### config.mk
export PLATFORM = ihp-sg13g2
export DESIGN_NAME = split_cand_scanner
export DESIGN_NICKNAME = d
export VERILOG_FILES = /design/src/rtl/split_cand_scanner.sv
export SDC_FILE = /design/constraint.sdc
export NUM_CORES = 1
export LEC_CHECK = 0
export BUFFER_PORTS_ARGS = -buffer_cell sg13g2_buf_4
export CAP_MARGIN = 10
export CORE_MARGIN = 25
export CORE_UTILIZATION = 61
export CTS_BUF_LIST = sg13g2_buf_4
export DETAILED_ROUTE_END_ITERATION = 10
export GPL_ROUTABILITY_DRIVEN = 0
export PLACE_DENSITY = 0.9
export SLEW_MARGIN = 10
export SYNTH_ARGS = -nofsm -noshare
export SYNTH_HDL_FRONTEND = slang
export SYNTH_SLANG_ARGS = --single-unit
### constraint.sdc
create_clock -name clk -period 2.2 [get_ports clk]
set_clock_uncertainty 0.05 [all_clocks]
set_input_delay 0.11 -clock clk [delete_from_list [all_inputs] [get_ports clk]]
set_output_delay 0.11 -clock clk [all_outputs]
set_load 0.005 [all_outputs]
### src/rtl/split_cand_scanner.sv
// Candidate generator / result collector wrapped around a combinational constraint checker.
// Optional early termination on the first hit: define SCAN_STOP_ON_HIT_EN.
module split_cand_scanner #(
    parameter int W_A      = 14,
    parameter int W_B      = 16,
    parameter int MAX_ITER = 1024,
    parameter int CNT_W    = 16
) (
    input  logic                 clk,
    input  logic                 rst_n,
    input  logic                 start,
    input  logic                 abort,
    input  logic [W_A+W_B-1:0]   seed,
    input  logic                 sat_in,
    output logic [W_A-1:0]       cand_a,
    output logic [W_B-1:0]       cand_b,
    output logic                 busy,
    output logic                 done,
    output logic                 found,
    output logic [W_A-1:0]       hit_a,
    output logic [W_B-1:0]       hit_b,
    output logic [CNT_W-1:0]     hit_count,
    output logic [CNT_W-1:0]     iter_count
);

    // state | meaning
    // IDLE  | waiting for start; results and candidate hold
    // SCAN  | one candidate evaluated per cycle
    // DONE  | one-cycle completion pulse
    typedef enum logic [1:0] {IDLE, SCAN, DONE} state_t;

    localparam int W_C = W_A + W_B;
    // iter_count == MAX_ITER-1 is the same test as iter_count+1 == MAX_ITER without overflow
    localparam logic [CNT_W-1:0] LAST_ITER = CNT_W'(MAX_ITER - 1);

    state_t           state, state_nxt;
    logic [W_C-1:0]   cand, cand_nxt;
    logic [W_C-1:0]   hit, hit_nxt;
    logic             found_nxt;
    logic [CNT_W-1:0] hcnt_nxt, iter_nxt;

    always_ff @(posedge clk or negedge rst_n) begin
        if (!rst_n) begin
            state      <= IDLE;
            cand       <= '0;
            hit        <= '0;
            found      <= 1'b0;
            hit_count  <= '0;
            iter_count <= '0;
        end else begin
            state      <= state_nxt;
            cand       <= cand_nxt;
            hit        <= hit_nxt;
            found      <= found_nxt;
            hit_count  <= hcnt_nxt;
            iter_count <= iter_nxt;
        end
    end

    always_comb begin
        state_nxt = state;
        cand_nxt  = cand;
        hit_nxt   = hit;
        found_nxt = found;
        hcnt_nxt  = hit_count;
        iter_nxt  = iter_count;
        case (state)
            IDLE: begin
                if (start) begin
                    cand_nxt  = seed;
                    hit_nxt   = '0;
                    found_nxt = 1'b0;
                    hcnt_nxt  = '0;
                    iter_nxt  = '0;
                    state_nxt = SCAN;
                end
            end
            SCAN: begin
                // abort discards this cycle's sample and beats completion
                if (abort) begin
                    state_nxt = IDLE;
                end else begin
                    iter_nxt = iter_count + CNT_W'(1);
                    if (sat_in && !found) begin
                        found_nxt = 1'b1;
                        hit_nxt   = cand;
                    end
                    if (sat_in && (hit_count != '1)) begin
                        hcnt_nxt = hit_count + CNT_W'(1);
                    end
                    if (iter_count == LAST_ITER) begin
                        state_nxt = DONE;
                    end else begin
                        cand_nxt = cand + W_C'(1);
                    end
`ifdef SCAN_STOP_ON_HIT_EN
                    if (sat_in) begin
                        state_nxt = DONE;
                        cand_nxt  = cand;
                    end
`endif
                end
            end
            DONE: begin
                state_nxt = IDLE;
            end
            default: begin
                state_nxt = IDLE;
            end
        endcase
    end

    assign {cand_b, cand_a} = cand;
    assign {hit_b, hit_a}   = hit;
    assign busy             = (state == SCAN);
    assign done             = (state == DONE);

endmodule
## After elaboration in Yosys (flattened, before gate mapping)

Cells that the tools add are included.

- Bits in registers: 95
- Word-level logic and storage cells: 51

- Add/subtract/negate cells: 3
- Equality and inequality tests: 10
- Muxes and demuxes: 22
- Reductions and logical operators: 10

Operators by type and width:

| cell | count |
|---|---|
| two-way mux 30 bit | 6 |
| case mux 30 bit (2 select lines) | 2 |
| two-way mux 16 bit | 4 |
| case mux 16 bit (2 select lines) | 2 |
| adder 16 x 1 -> 16 bit (second input constant) | 2 |
| adder 30 x 1 -> 30 bit (second input constant) | 1 |
| == test 16 x 10 -> 1 bit (second input constant) | 1 |
| != test 16 bit (second input constant) | 1 |
| AND reduction 4 bit | 3 |
| two-way mux 2 bit | 3 |
| != test 2 bit (second input constant) | 3 |
| != test 2 x 1 -> 1 bit (second input constant) | 2 |
| case mux 2 bit (2 select lines) | 1 |
| two-way mux 1 bit | 3 |
| != test 3 x 2 -> 1 bit (second input constant) | 1 |
| AND reduction 3 bit | 1 |
| == test 2 x 1 -> 1 bit (second input constant) | 1 |
| == test 2 bit (second input constant) | 1 |
| logical AND 1 bit | 2 |
| logical NOT 2 bit | 1 |
| case mux 1 bit (2 select lines) | 1 |
| AND reduction 2 bit | 1 |
| nonzero test 2 bit | 1 |
| logical NOT 1 bit | 1 |

## Logic depth before layout (Yosys ltp)

Gate-level depths: netlist of run 1.

- Depth in word-level cells: 5
- Gate-level depth with buffers: 9

## Worst setup path after synthesis of run 1

Ideal clock, no wire load.

- Path kind: register to register
- Start point: register cand[1]
- End point: register cand[22]
- Arrival time: 1.092 ns
- Data required time: 2.033 ns
- Setup slack: 0.941 ns
- Cell stages (with the launch flop): 8
- Path buffers: 2
- Path through: dfrbpq_1 -> nand3_1 -> buf_2 -> nor4_2 -> buf_8 -> nand4_1 -> a221oi_1 -> a21o_1

- Longest elaborated chain between the ends: 4

RTL lines:

| what | line | text |
|---|---|---|
| start: declaration | 37 | `logic [W_C-1:0] cand, cand_nxt;` |
| start signal: assignment | 52 | `cand <= cand_nxt;` |
| adder 30 x 1 -> 30 bit | 94 | `cand_nxt = cand + W_C'(1);` |
| two-way mux 30 bit | 91 | `if (iter_count == LAST_ITER) begin` |
| two-way mux 30 bit | 80 | `if (abort) begin` |
| case mux 30 bit (2 select lines) | 67 | `case (state)` |

Every way passes these cells. The select of a mux whose other input is x is not followed.
A chain may end at the register's enable or synchronous reset.

## Worst setup path after layout of run 1

- Start point: register iter_count[0]
- End point: register cand[10]

- Longest elaborated chain between the ends: 3

RTL lines:

| what | line | text |
|---|---|---|
| start: declaration | 23 | `output logic [CNT_W-1:0] iter_count` |
| start signal: assignment | 56 | `iter_count <= iter_nxt;` |
| == test 16 x 10 -> 1 bit | 91 |  |
| != test 2 bit (no line) | -- |  |
| AND reduction 4 bit (no line) | -- |  |

Every way passes these cells.

==> results summary, run 1 <==
The number of iterations in the first detailed-routing pass came out at 5. The number of setup buffers added after CTS came out at 0. The flow inserted 0 tap cells. The number of primary I/O pins is 130. Once detail routing completed, the nets flagged for antenna violations numbered 0. The filler cell count came out at between 600 and 700. The number of placed cells counting well taps came out at ~800. Setup violations remaining at the end of the flow were counted as 0. The total via count after detailed routing came out at approximately 5400.

The path type of the worst min-delay path is in -> reg. The leakage power total came out at 292.8 nW. The worst path in the final design needs a cycle of about 1.8 ns, including I/O delays and setup.

Summing every instance area after synthesis gives around 9700 um^2. The count of hold-fix buffers inserted at cts is 2. Setup repair after global routing left no endpoint under its margin. The final standard cell utilization of the core is roughly four fifths. The proportion of power drawn by the clock network came out at a little over an eighth. The run finished, with violations left. The design internal power is 0.003619 W. The total wirelength of the detailed-routed design is between 20000 and 25000 um. The checks that failed: max-fanout violations. The share of layout cells above drive strength 1 came out at between 10% and 20%. The transition at the pin with the smallest max-transition slack came out at ~0.60 ns. The diode insertion count for antenna repair is 0. The count of warnings emitted by yosys came out at 1. The number of max-slew violations in the final report is 0. The fraction of power consumed by combinational cells is a little under a quarter. Counting flops and latches in the post-synthesis netlist gives 95. The arrival time of the worst setup path came out at ~1.9 ns. The most common cell after layout, fill and taps aside is sg13g2_buf_4. The maximum fanout along the worst path came out at 8. The most used flip-flop cell after synthesis is sg13g2_dfrbpq_1.

The proportion of total power due to net switching is 25.50%. The number of resized instances in the post-cts repair step came out at 0. The final-stage net count is 840. The die boundary height came out at between 150 and 200 um.

The number of nets in the synthesized netlist is around 680. The total clock buffers created by CTS came out at 17. The share of the clock period used by the worst path after layout is 79.58%. The first routing iteration left between 400 and 500 violations. Detailed placement finished with a half-perimeter wire length of 18740 um. The number of standard cells in the final layout excluding fillers is between 800 and 900. The cell sitting at the root of the clock tree is a sg13g2_buf_4.

The insertion delay of the later-clocked pin in the worst-skew pair is ~0.30 ns. The via density per instance is 6.734. STA classifies the critical path startpoint as a flop. Each instance of the synthesized netlist takes up on average 15.11 um^2. Summed over all layers, the global routing overflow is 0. In this run the deepest clock path goes through 2 buffers. STA classifies the critical path endpoint as a flop. The power density over the cells is between 400 and 500 nW/um^2.

The share of the synthesized area in the top cell type came out at 47.99%. The worst voltage drop across the vdd grid came out at approximately 8.8 mV. The register share of total power came out at a little over three fifths.

By area the synthesized netlist is led by sg13g2_dfrbpq_1 (48%), sg13g2_o21ai_1 (7.1%), sg13g2_nand3_1 (6.3%), sg13g2_nand2_1 (5.2%), sg13g2_inv_1 (3.5%). Setup total negative slack on the finished layout was measured at 0 ns. The core outline area is about 15000 um^2. The synthesized instance count is 642. The synthesized design spends more area on one cell type than any other, namely sg13g2_dfrbpq_1. The first global-routing pass estimated approximately 36000 um of wire.

The netlist uses 32 different library cells. Measured along the x axis, the die boundary spans roughly 180 um. The number of maximum-capacitance constraint violations came out at 0. The number of max-fanout violations in the final report is 1. After synthesis, flip-flops and latches occupy between 40 and 50% of the total area.

The number of core rows came out at 32. TritonCTS built the clock tree. After clock tree synthesis, the clock-pin slew on the worst setup and hold paths is 0.05 ns. The required arrival time at the worst endpoint is about 2.3 ns.

The number of global-route vias before repair was between 5000 and 6000. The critical path is of the reg -> reg type. The worst hold slack is between 0.01 and 0.015 ns.

The full die area is roughly 31000 um^2. The pin count of the biggest net entering global routing came out at 17. The number of clock sinks is between 90 and 100. The worst slew margin relative to its limit came out at around 76%. The worst path setup slack after routing is 0.4491 ns. For this run, the top clock speed supported by timing is 0.5711 GHz.

After detailed routing, the average wire length per cell comes to ~29 um. The effective utilization at floorplan came out at between 60% and 70%. In the layout the commonest cells are sg13g2_buf_4 (146), sg13g2_dfrbpq_1 (95), sg13g2_o21ai_1 (76), sg13g2_nand2_1 (70), sg13g2_nand3_1 (67). The layout overhead on the synthesized area is 22.11%. The total count of hold-check failures in the final report is 0. The total routing usage reported by global routing came out at between 10% and 20%.

The switching power total is roughly 0.0012 W. The initial antenna violation count is 0. During placement, the flow inserted port buffers numbering roughly 130.

The post-placement worst setup slack came out at roughly 0.52 ns. The deepest level of the CTS H-tree came out at 4. The DRC violations left is 0.
[final cells by class]
type / instances / area (um^2) / area share, %
repair buffers: 196 / 2391 / 20.19
clock inverters: 1 / 5.443 / 0.04596
clock buffers: 17 / 246.8 / 2.084
flip-flops and latches: 95 / 4654 / 39.30
inverters: 62 / 337.5 / 2.850
multi-input cells: 433 / 4208 / 35.53
[per-layer routing]
metal	wire length (um)	global-route usage (%)	vias up	part of all wire [%]
Metal4	1412	0.1871	8	6.1
Metal3	10120	15.02	279	43
Metal1	-	-	2619	-
Metal2	11700	26.51	2508	50
Metal5	30	0	-	0.13
[flip-flops by register name (all words and copies together), names as in the netlist]
name and cells:
cand 30, hit 30, hit_count 16, iter_count 16
state 2, found 1
[metrics by stage]
stage	area (um^2)	total power (W)
floorplan	9698	0.003541
global placement	11540	0.004161
detailed placement	11540	0.004220
CTS	11830	0.004863
global route	11840	0.005082
finish	11840	0.004857
[synthesized netlist by cell type, drive strengths merged (14+ instances only)]
master and number:
dfrbpq 95, o21ai 76, nand2 70, nand3 67, inv 62, buf 52
nor2 32, a21o 25, nand4 21, a21oi 20, a22oi 20, nor4 16
nand2b 14
[power by group through the flow]
stage	clock network, W	logic, W	registers [W]
after CTS	0.000662	0.00117	0.00303
after global routing	0.000730	0.00128	0.00307
final	0.000658	0.00116	0.00304
after floorplan	0	0.000570	0.00297
after detailed placement	0	0.00116	0.00306
after global placement	0	0.00112	0.00304
[critical path, cell delays in order (launching register included)]
cell             delay, ns
sg13g2_dfrbpq_1       0.24
sg13g2_nand3_1        0.27
sg13g2_nor3_2         0.17
sg13g2_nand3_1        0.20
sg13g2_buf_1          0.20
sg13g2_buf_1          0.17
sg13g2_buf_1          0.17
sg13g2_nand3_1        0.08
sg13g2_a22oi_1        0.08
[worst paths after layout]
path | from | endpoint | slack (ns) | cells after the start
min | seed[1] | cand[1]$_DFFE_PN0P_ | 0.01 | 3
max in group asynchronous | rst_n | hit[4]$_DFFE_PN0P_ | 1.47 | 4
max | iter_count[0]$_DFFE_PN0P_ | cand[10]$_DFFE_PN0P_ | 0.45 | 8
min reg2reg | hit[22]$_DFFE_PN0P_ | hit[22]$_DFFE_PN0P_ | 0.26 | 2
max reg2reg | iter_count[0]$_DFFE_PN0P_ | cand[10]$_DFFE_PN0P_ | 0.45 | 8
min in group asynchronous | rst_n | iter_count[2]$_DFFE_PN0P_ | 0.12 | 2
[kinds of logic after synthesis]
logic type      Yosys count  share of synthesized area (%)
simple gates            270                          25.50
mux                       1                         0.1871
buf+inv                 114                          8.626
flops                    95                          47.99
xor+xnor                 11                          1.647
compound gates          151                          16.05
Note: power is estimated with default switching activity, not from simulation.
==> run 2, diff against run 1 <==
--- a/config.mk
+++ b/config.mk
@@ -5,14 +5,15 @@
 export SDC_FILE = /design/constraint.sdc
 export NUM_CORES = 1
 export LEC_CHECK = 0
+export ABC_AREA = 1
 export BUFFER_PORTS_ARGS = -buffer_cell sg13g2_buf_4
 export CAP_MARGIN = 10
 export CORE_MARGIN = 25
-export CORE_UTILIZATION = 61
+export CORE_UTILIZATION = 55
 export CTS_BUF_LIST = sg13g2_buf_4
 export DETAILED_ROUTE_END_ITERATION = 10
 export GPL_ROUTABILITY_DRIVEN = 0
-export PLACE_DENSITY = 0.9
+export PLACE_DENSITY = 0.83
 export SLEW_MARGIN = 10
 export SYNTH_ARGS = -nofsm -noshare
 export SYNTH_HDL_FRONTEND = slang
==> constraint.sdc (replaced) <==
create_clock -name clk -period 1.8 [get_ports clk]
set_clock_uncertainty 0.05 [all_clocks]
set_input_delay 0.09 -clock clk [delete_from_list [all_inputs] [get_ports clk]]
set_output_delay 0.09 -clock clk [all_outputs]
set_load 0.005 [all_outputs]
==> run 2 against run 1 <==
  * The run ends with max-fanout violations, negative setup slack unresolved
  * Sequential power grew 27%
  * Register-to-register slack lost 0.72 ns
  * Sequential cell count is the same
  * Cell count grew 6.3%
  * Synthesized area shrank 11%
  * Non-clock buffer count grew 95
  * Critical path depth grew 8
  * Critical path type unchanged
  * Fmax shrank 15%
  * First-iteration DRC count shrank 3.2%
  * Utilization grew 3.6 points
==> results summary, run 2 <==
The worst voltage drop across the vdd grid came to 6.337 mV (-28%). The total via count after detailed routing is 5185 (-4.2%). The number of clock sinks is 95 (unchanged).

The transition at the pin with the smallest max-transition slack came out at 0.2742 ns (-0.3229 ns). The share of the synthesized area in the top cell type came out at 54.05% (+6.1 points). The diode insertion count for antenna repair came out at 0 (unchanged). The first-pass GRT wire length is 35620 um (-2.0%). The total routing usage reported by global routing is 10.10% (about the same). The number of nets in the synthesized netlist is 601 (-11%). Among all cell types in the netlist, the one instantiated most often is sg13g2_dfrbpq_1. The required arrival time at the worst endpoint came to 1.92 ns (-0.40 ns).

The count of warnings emitted by yosys came out at 1 (unchanged). Broken down by cell family, the worst path's largest delay share belongs to simple AND/OR/NAND/NOR gates. The run finished, with violations left. The final critical-path required period came out at 2.067 ns (+0.3166 ns). The number of primary I/O pins came to 130 (unchanged). The average footprint of a synthesized cell came to 15.21 um^2 (+0.72%). The pin count of the biggest net entering global routing came out at 17 (unchanged). The largest incremental delay on the critical path came out at 0.20 ns (-0.07 ns). The number of max-slew violations in the final report came out at 0 (unchanged). The number of iterations in the first detailed-routing pass came out at 4 (-1). The leading area contributor after synthesis is sg13g2_dfrbpq_1. The Metal4 track demand over resource came to 0.9551% (+0.77 points). The clock edge transition at the registers on the reported setup and hold paths came out at 0.05 ns (about the same). By area, the combinational part of the netlist is dominated by simple AND/OR/NAND/NOR gates.

The post-placement worst setup slack came out at -0.09656 ns (-0.6176 ns). In the synthesized netlist, the cells that appear most often are sg13g2_dfrbpq_1 (95), sg13g2_nand2_1 (81), sg13g2_inv_1 (79). The peak clock frequency supported by timing is 0.4837 GHz (-15%). Setup repair after global routing could not meet its margin everywhere. The number of standard cells in the final layout excluding fillers came out at 855 (+6.3%). The combined buffer and inverter count along the critical path came out at 3 (unchanged).

By area the synthesized netlist is led by sg13g2_dfrbpq_1 (54%), sg13g2_o21ai_1 (8.2%), sg13g2_nand2_1 (6.8%), sg13g2_inv_1 (5.0%), sg13g2_nor2_1 (4.7%). On the critical path, the stage with the largest delay is an instance of sg13g2_dfrbpq_2. The die boundary height is 175.1 um (-0.55%). The number of endpoints failing setup at the final stage is 26 (+26). The detail-routed net length per standard cell came out at 28.05 um (-3.1%).

The total count of hold-check failures in the final report is 0 (unchanged). The HPWL after detailed placement came to 16800 um (-10%). The number of synthesized register bits came to 95 (unchanged). The horizontal die dimension is 175.1 um (-0.55%). The number of placed cells counting well taps came to 760 (-2.9%).

The worst slew margin relative to its limit came to 89.07% (+13 points). The compound-gate portion of the synthesized area came out at 14.45% (-1.6 points). The core outline area came out at 15040 um^2 (-0.77%). The effective utilization at floorplan is 57.26% (-6.7 points). The number of maximum-capacitance constraint violations is 0 (unchanged). The share of layout cells above drive strength 1 is 28.19% (+8.8 points).

The number of core rows is 32 (unchanged). The worst setup path is captured at a flop. In the synthesized netlist the dominant register cell turns out to be sg13g2_dfrbpq_1.

The checks that failed: max-fanout violations, negative setup slack. TritonCTS built the clock tree. In the final layout, the registers with the most flip-flops are cand (30), hit (30). The final-stage net count is 891 (+6.1%). The worst path setup slack after routing is -0.2675 ns (-0.7166 ns). The arrival time of the worst setup path is 2.18 ns (+0.31 ns).

The insertion delay of the later-clocked pin in the worst-skew pair was 0.29 ns (about the same). The initial antenna violation count is 0 (unchanged). In the layout the commonest cells are sg13g2_buf_4 (146), sg13g2_buf_1 (123), sg13g2_dfrbpq_1 (88), sg13g2_o21ai_1 (78), sg13g2_inv_1 (70). The share of the clock period used by the worst path after layout is 114.9% (+35 points). The distinct cell type count of the synthesized netlist is 26 (-19%). By startpoint and endpoint, the worst setup path is classified as reg -> reg. The number of DRC markers after the initial detailed-route iteration came out at 388 (-3.2%). The maximum fanout along the worst path is 3 (-5). The DRC violations left came out at 0 (unchanged).

The total clock buffers created by CTS came to 17 (unchanged). The deepest level of the CTS H-tree came out at 4 (unchanged). The clock root buffer master is sg13g2_buf_4. Leaving out fill and tap cells, the most frequent cell in the layout is sg13g2_buf_4. The final standard cell utilization of the core came out at 81.76% (+3.6 points). The post-synthesis sequential area ratio is 54.05% (+6.1 points). The layout overhead on the synthesized area came out at 42.77%. The global routing stage identified its most utilized layer as Metal2.

The min-delay analysis places its worst path in the category in -> reg. The number of global-route vias before repair is 5014 (-5.3%). The maximum count of clock buffers along a single path came out at 2 (unchanged). The count of port buffers added during placement is 129 (unchanged). The proportion of synthesized area in mux cells is 0.6322% (+0.45 points).

The synthesized instance count is 566 (-12%). The post-synthesis xor/xnor area fraction came out at 1.180% (-0.47 points). The fraction of the mapped netlist area in simple logic gates is 22.80% (-2.7 points). The tap cell instance count came to 0 (unchanged). The number of max-fanout violations in the final report is 1 (unchanged). The total global routing overflow is 0 (unchanged). The type of element launching the critical path is a flop. The critical path goes through nand2_2 > nor3_2 > nand4_1 > buf_2 > nor3_2 > nand3_1 > nor3_2 > nand3_1 > buf_2 > nor2_2 > nand3_1 > nor2_2 > buf_1 > nor3_2 > nor3_2 > a21oi_2. The cell type with the highest occurrence count on the critical path is sg13g2_nor3_2. The total wirelength of the detailed-routed design is 23980 um (+3.1%). The full die area came out at 30670 um^2 (-1.1%). The via density per instance came out at 6.064 (-9.9%). The Metal2 layer usage reported by global route is 25.50% (-1.0 points). The remaining antenna violation count is 0 (unchanged).

The global-route Metal3 utilization came out at 15.20% (+0.17 points). The leakage power total came out at 281.8 nW (-3.7%). The power density over the cells came out at 526.1 nW/um^2 (+28%).

The synthesized area is 8611 um^2 (-11%).
run 2: metal layers:
layer	wire, um	vias to the layer above
Metal5	50	-
Metal4	1456	7
Metal3	10250	235
Metal2	12220	2418
Metal1	-	2525
run 2: kinds of logic after synthesis:
kind of cell	after synthesis
AO/OA/AOI/OAI	131
multiplexers	3
flip-flops	95
XOR/XNOR	7
AND/OR/NAND/NOR	231
buffers and inverters	99
run 2: layout make-up:
cell class | instances | area [um^2]
timing repair buffer | 291 | 3373
inverter | 79 | 451.8
multi-input combinational | 372 | 3551
fill | 551 | 2743
sequential | 95 | 4667
clock buffer | 17 | 246.8
clock inverter | 1 | 5.443
run 2: report_power, final:
part / total [W] / internal [W] / switching (W)
logic: 0.00180 / 0.000915 / 0.000887
clock network: 0.000812 / 0.000347 / 0.000465
registers: 0.00385 / 0.00356 / 0.000291
total: 0.00647 / 0.00482 / 0.00164
run 2: path summary, 6_finish.rpt:
kind                                      from                         end  slack [ns]  cells past startpoint
hold reg to reg            hit[24]$_DFFE_PN0P_         hit[24]$_DFFE_PN0P_        0.25                      2
min in group asynchronous                rst_n         cand[8]$_DFFE_PN0P_        0.35                      2
hold / removal                         seed[5]         cand[5]$_DFFE_PN0P_        0.03                      4
setup reg to reg           cand[0]$_DFFE_PN0P_        cand[19]$_DFFE_PN0P_       -0.27                     16
max in group asynchronous                rst_n  iter_count[11]$_DFFE_PN0P_        0.83                      4
setup / recovery           cand[0]$_DFFE_PN0P_        cand[19]$_DFFE_PN0P_       -0.27                     16
run 2: through the flow:
step                      instance area [um^2]  hold WS (ns)  power [W]   TNS (ns)
after floorplan                           8611        0.1370   0.004412  -0.008095
after global placement                   10950        0.2174   0.005433          0
after detailed placement                 10950        0.2197   0.005496    -0.4983
after CTS                                11940       0.01424   0.006350    -0.4255
after global routing                     12290      0.006953   0.006773     -5.539
final                                    12290       0.03051   0.006468     -2.955
run 2: repair_timing:
| action | CTS | global route |
|---|---|---|
| pin swaps | 7 | 26 |
| endpoints found under the hold margin | 17 | 0 |
| gates resized for setup | 14 | 69 |
| hold buffers | 16 | 0 |
| setup buffers | 57 | 46 |
| endpoints found under the setup margin | 12 | 66 |
run 2: tightest hold or removal path: cells and delay by family:
kind	cells	cell delay (ns)
buffers and inverters	1	0.06
AOI/OAI and AO/OA	2	0.11
and+or+nand+nor	1	0.08
==> run 3, diff against run 2 <==
--- a/config.mk
+++ b/config.mk
@@ -13,8 +13,9 @@
 export CTS_BUF_LIST = sg13g2_buf_4
 export DETAILED_ROUTE_END_ITERATION = 10
 export GPL_ROUTABILITY_DRIVEN = 0
-export PLACE_DENSITY = 0.83
-export SLEW_MARGIN = 10
+export PLACE_DENSITY = 0.82
+export RECOVER_POWER = 100
+export SLEW_MARGIN = 30
 export SYNTH_ARGS = -nofsm -noshare
 export SYNTH_HDL_FRONTEND = slang
 export SYNTH_SLANG_ARGS = --single-unit
==> run 3 against run 2 <==
  * The run still ends with max-fanout violations, negative setup slack unresolved
  * Utilization decreased by 1.4 points
  * Highest routed layer unchanged
  * Cell count down 1.5%
  * Via count fell by 1.9%
  * Register-to-register slack better by 0.09 ns
  * Fmax is 4.6% higher
  * Power shrank 3.2%
  * Global-route usage hardly changed
  * Combinational power is 9% lower
  * Routed wire length down 2.8%
  * Worst hold slack got worse by 0.0077 ns
  * Sequential share of layout area up 0.63 points
==> results summary, run 3 (synthesized netlist as in run 2, its figures left out) <==
The number of core rows came out at 32 (unchanged). The switching power total came out at 0.001553 W (-5.5%). The number of max-fanout violations in the final report came out at 1 (unchanged). The DRC violations left is 0 (unchanged).

The maximum count of clock buffers along a single path was 2 (unchanged). The number of primary I/O pins is 130 (unchanged). The core outline area came out at 15040 um^2 (unchanged).

The diode insertion count for antenna repair is 0 (unchanged). The register-to-register setup slack came out at -0.18 ns (+0.09 ns). The most common cell after layout, fill and taps aside is sg13g2_buf_1. The number of global-route vias before repair was 5102 (+1.8%).

The peak clock frequency supported by timing is 0.5058 GHz (+4.6%). The initial antenna violation count came out at 0 (unchanged). The total global routing overflow is 0 (unchanged). The routed length on Metal4 came out at 1136 um (-22%).

The share of the clock period used by the worst path after layout is 109.8% (-5.0 points). The number of endpoints failing setup at the final stage is 26 (unchanged). The total via count after detailed routing came out at 5088 (-1.9%). The total clock buffers created by CTS came out at 17 (unchanged).

The detail-routed net length per standard cell came to 27.67 um (-1.3%). The sequential cell area was 4663 um^2 (about the same). The deepest level of the CTS H-tree is 4 (unchanged). The insertion delay of the later-clocked pin in the worst-skew pair is 0.29 ns (about the same). In the final layout, the registers with the most flip-flops are cand (30), hit (30).

The proportion of total power due to net switching is 24.80% (-0.60 points). The number of clock sinks came out at 95 (unchanged). The power density over the cells is 518.3 nW/um^2 (-1.5%). In the layout the commonest cells are sg13g2_buf_1 (122), sg13g2_buf_4 (95), sg13g2_dfrbpq_1 (90), sg13g2_o21ai_1 (78), sg13g2_inv_1 (71). The first-pass GRT wire length came out at 35730 um (+0.32%).

The die boundary height came out at 175.1 um (unchanged). The full die area came out at 30670 um^2 (unchanged). The number of DRC markers after the initial detailed-route iteration was 367 (-5.4%). The total wirelength of the detailed-routed design came out at 23300 um (-2.8%). Setup repair after global routing could not meet its margin everywhere. The effective utilization at floorplan came out at 57.26% (unchanged). The area of combinational cells with multiple inputs is 3529 um^2 (-0.61%). The number of max-slew violations in the final report is 0 (unchanged). The detailed-routed wire length on Metal3 came out at 10140 um (-1.1%).

The fraction of power consumed by combinational cells came out at 26.1% (-1.8 points). The area growth from synthesis to layout is 40.33%. The required arrival time at the worst endpoint is 1.91 ns (about the same). The number of maximum-capacitance constraint violations came out at 0 (unchanged). The worst path setup slack after routing came to -0.1773 ns (+0.09023 ns). The post-placement worst setup slack came out at -0.1476 ns (-0.05100 ns).

The critical path class is reg -> reg. The arrival time of the worst setup path was 2.09 ns (-0.09 ns). The number of iterations in the first detailed-routing pass is 4 (unchanged).

The register share of total power came out at 61.2% (+1.6 points). The tap cell instance count is 0 (unchanged). The final critical-path required period came to 1.977 ns (-0.09023 ns). The proportion of power drawn by the clock network was 12.7% (about the same). The final-stage net count is 878 (-1.5%). The maximum fanout along the worst path is 4 (+1). The remaining antenna violation count was 0 (unchanged).

The post-route Metal2 wirelength is 11990 um (-1.9%). The share of layout cells above drive strength 1 is 21.02% (-7.2 points). The via density per instance is 6.043 (-0.36%).

The worst slew margin relative to its limit came out at 89.02% (about the same). The transition at the pin with the smallest max-transition slack came to 0.2754 ns (+0.001201 ns). The cell sitting at the root of the clock tree is a sg13g2_buf_4. The HPWL after detailed placement was 16700 um (-0.60%). The worst voltage drop across the vdd grid is 7.594 mV (+20%). TritonCTS built the clock tree. In this run the worst hold path is classified as in -> reg.

The horizontal die dimension is 175.1 um (unchanged). The pin count of the biggest net entering global routing is 17 (unchanged). The number of standard cells in the final layout excluding fillers came out at 842 (-1.5%).

The filler cell count came out at 563 (+2.2%). The total count of hold-check failures in the final report was 0 (unchanged). The count of port buffers added during placement is 129 (unchanged). The number of placed cells counting well taps is 752 (-1.1%). The total routing usage reported by global routing is 10.11% (+0.013 points). The kind of end point of the critical path is a flop.

The clock edge transition at the registers on the reported setup and hold paths was 0.05 ns (about the same). The flow ran to the end, but the final reports show violations. The checks that failed: max-fanout violations, negative setup slack. The leakage power total came out at 281.4 nW (-0.14%). STA classifies the critical path startpoint as a flop. The design internal power is 0.004710 W (-2.4%).
[run 3: cell count changes in the layout (fill, tap and decap cells not counted), sizes merged]
cell         change
dlygate4sd2     +48
buf             -58
dlygate4sd3      -3
[run 3: repair_timing]
| item | 4_1_cts | 5_1_grt |
|---|---|---|
| endpoints found under the hold margin | 14 | 1 |
| pin swaps | 13 | 20 |
| gates resized for setup | 36 | 35 |
| setup buffers | 60 | 13 |
| hold buffers | 12 | 1 |
| endpoints found under the setup margin | 50 | 63 |
[run 3: path summary, 6_finish.rpt]
kind	startpoint	endpoint	cells past startpoint
setup / recovery	hit_count[0]$_DFFE_PN0P_	hit_count[13]$_DFFE_PN0P_	19
hold / removal	seed[1]	cand[1]$_DFFE_PN0P_	4
setup reg to reg	hit_count[0]$_DFFE_PN0P_	hit_count[13]$_DFFE_PN0P_	19
hold reg to reg	hit[21]$_DFFE_PN0P_	hit[21]$_DFFE_PN0P_	2
max in group asynchronous	rst_n	iter_count[12]$_DFFE_PN0P_	4
min in group asynchronous	rst_n	hit[13]$_DFFE_PN0P_	2
[run 3: metrics by stage]
step | TNS (ns) | power, W | hold slack (ns) | instance area [um^2] | utilization [%]
floorplan | -0.008095 | 0.004412 | 0.1370 | 8611 | -
global placement | -0.1603 | 0.005426 | 0.2156 | 10890 | 72.43
detailed placement | -3.151 | 0.005480 | 0.2202 | 10890 | 72.43
CTS | -0.7079 | 0.006323 | 0.007586 | 11940 | 79.43
global route | -6.507 | 0.006572 | 0.001866 | 12080 | 80.36
finish | -2.960 | 0.006263 | 0.02277 | 12080 | 80.36
[run 3: metal layers]
metal / track usage (%) / vias to the layer above / part of all wire [%]
Metal5: 0 / - / 0.12
Metal4: 0.08683 / 10 / 4.9
Metal3: 15.43 / 221 / 44
Metal2: 26.12 / 2364 / 51
Metal1: - / 2493 / -
[run 3: area by class of cell]
cell class | instances | area share, %
multi-input cells | 372 | 29.20
clock buffers | 17 | 2.042
inverters | 79 | 3.904
clock inverters | 1 | 0.04505
flip-flops and latches | 95 | 38.59
repair buffers | 278 | 26.22
[run 3: worst max-delay path, cell delays in order (launching register included)]
cell,delay [ns]
sg13g2_dfrbpq_2,0.20
sg13g2_nand2_2,0.07
sg13g2_nor3_2,0.12
sg13g2_and2_1,0.14
sg13g2_nand2_2,0.07
sg13g2_nor3_2,0.09
sg13g2_and2_2,0.13
sg13g2_nand2_2,0.07
sg13g2_nor2_2,0.07
sg13g2_nand2_2,0.07
sg13g2_nor2b_2,0.09
sg13g2_inv_2,0.05
sg13g2_nor2_2,0.06
sg13g2_nand3_1,0.11
sg13g2_nand2_2,0.06
sg13g2_nand2_2,0.10
sg13g2_buf_8,0.11
sg13g2_nand2_1,0.05
sg13g2_nand2_1,0.07
sg13g2_a21oi_2,0.08
[run 3: power by group through the flow]
stage / registers [W] / logic, W / clock network, W
after CTS: 0.00386 / 0.00167 / 0.000799
final: 0.00384 / 0.00164 / 0.000792
after detailed placement: 0.00388 / 0.00160 / 0
after global routing: 0.00388 / 0.00181 / 0.000881
after floorplan: 0.00381 / 0.000603 / 0
after global placement: 0.00387 / 0.00156 / 0
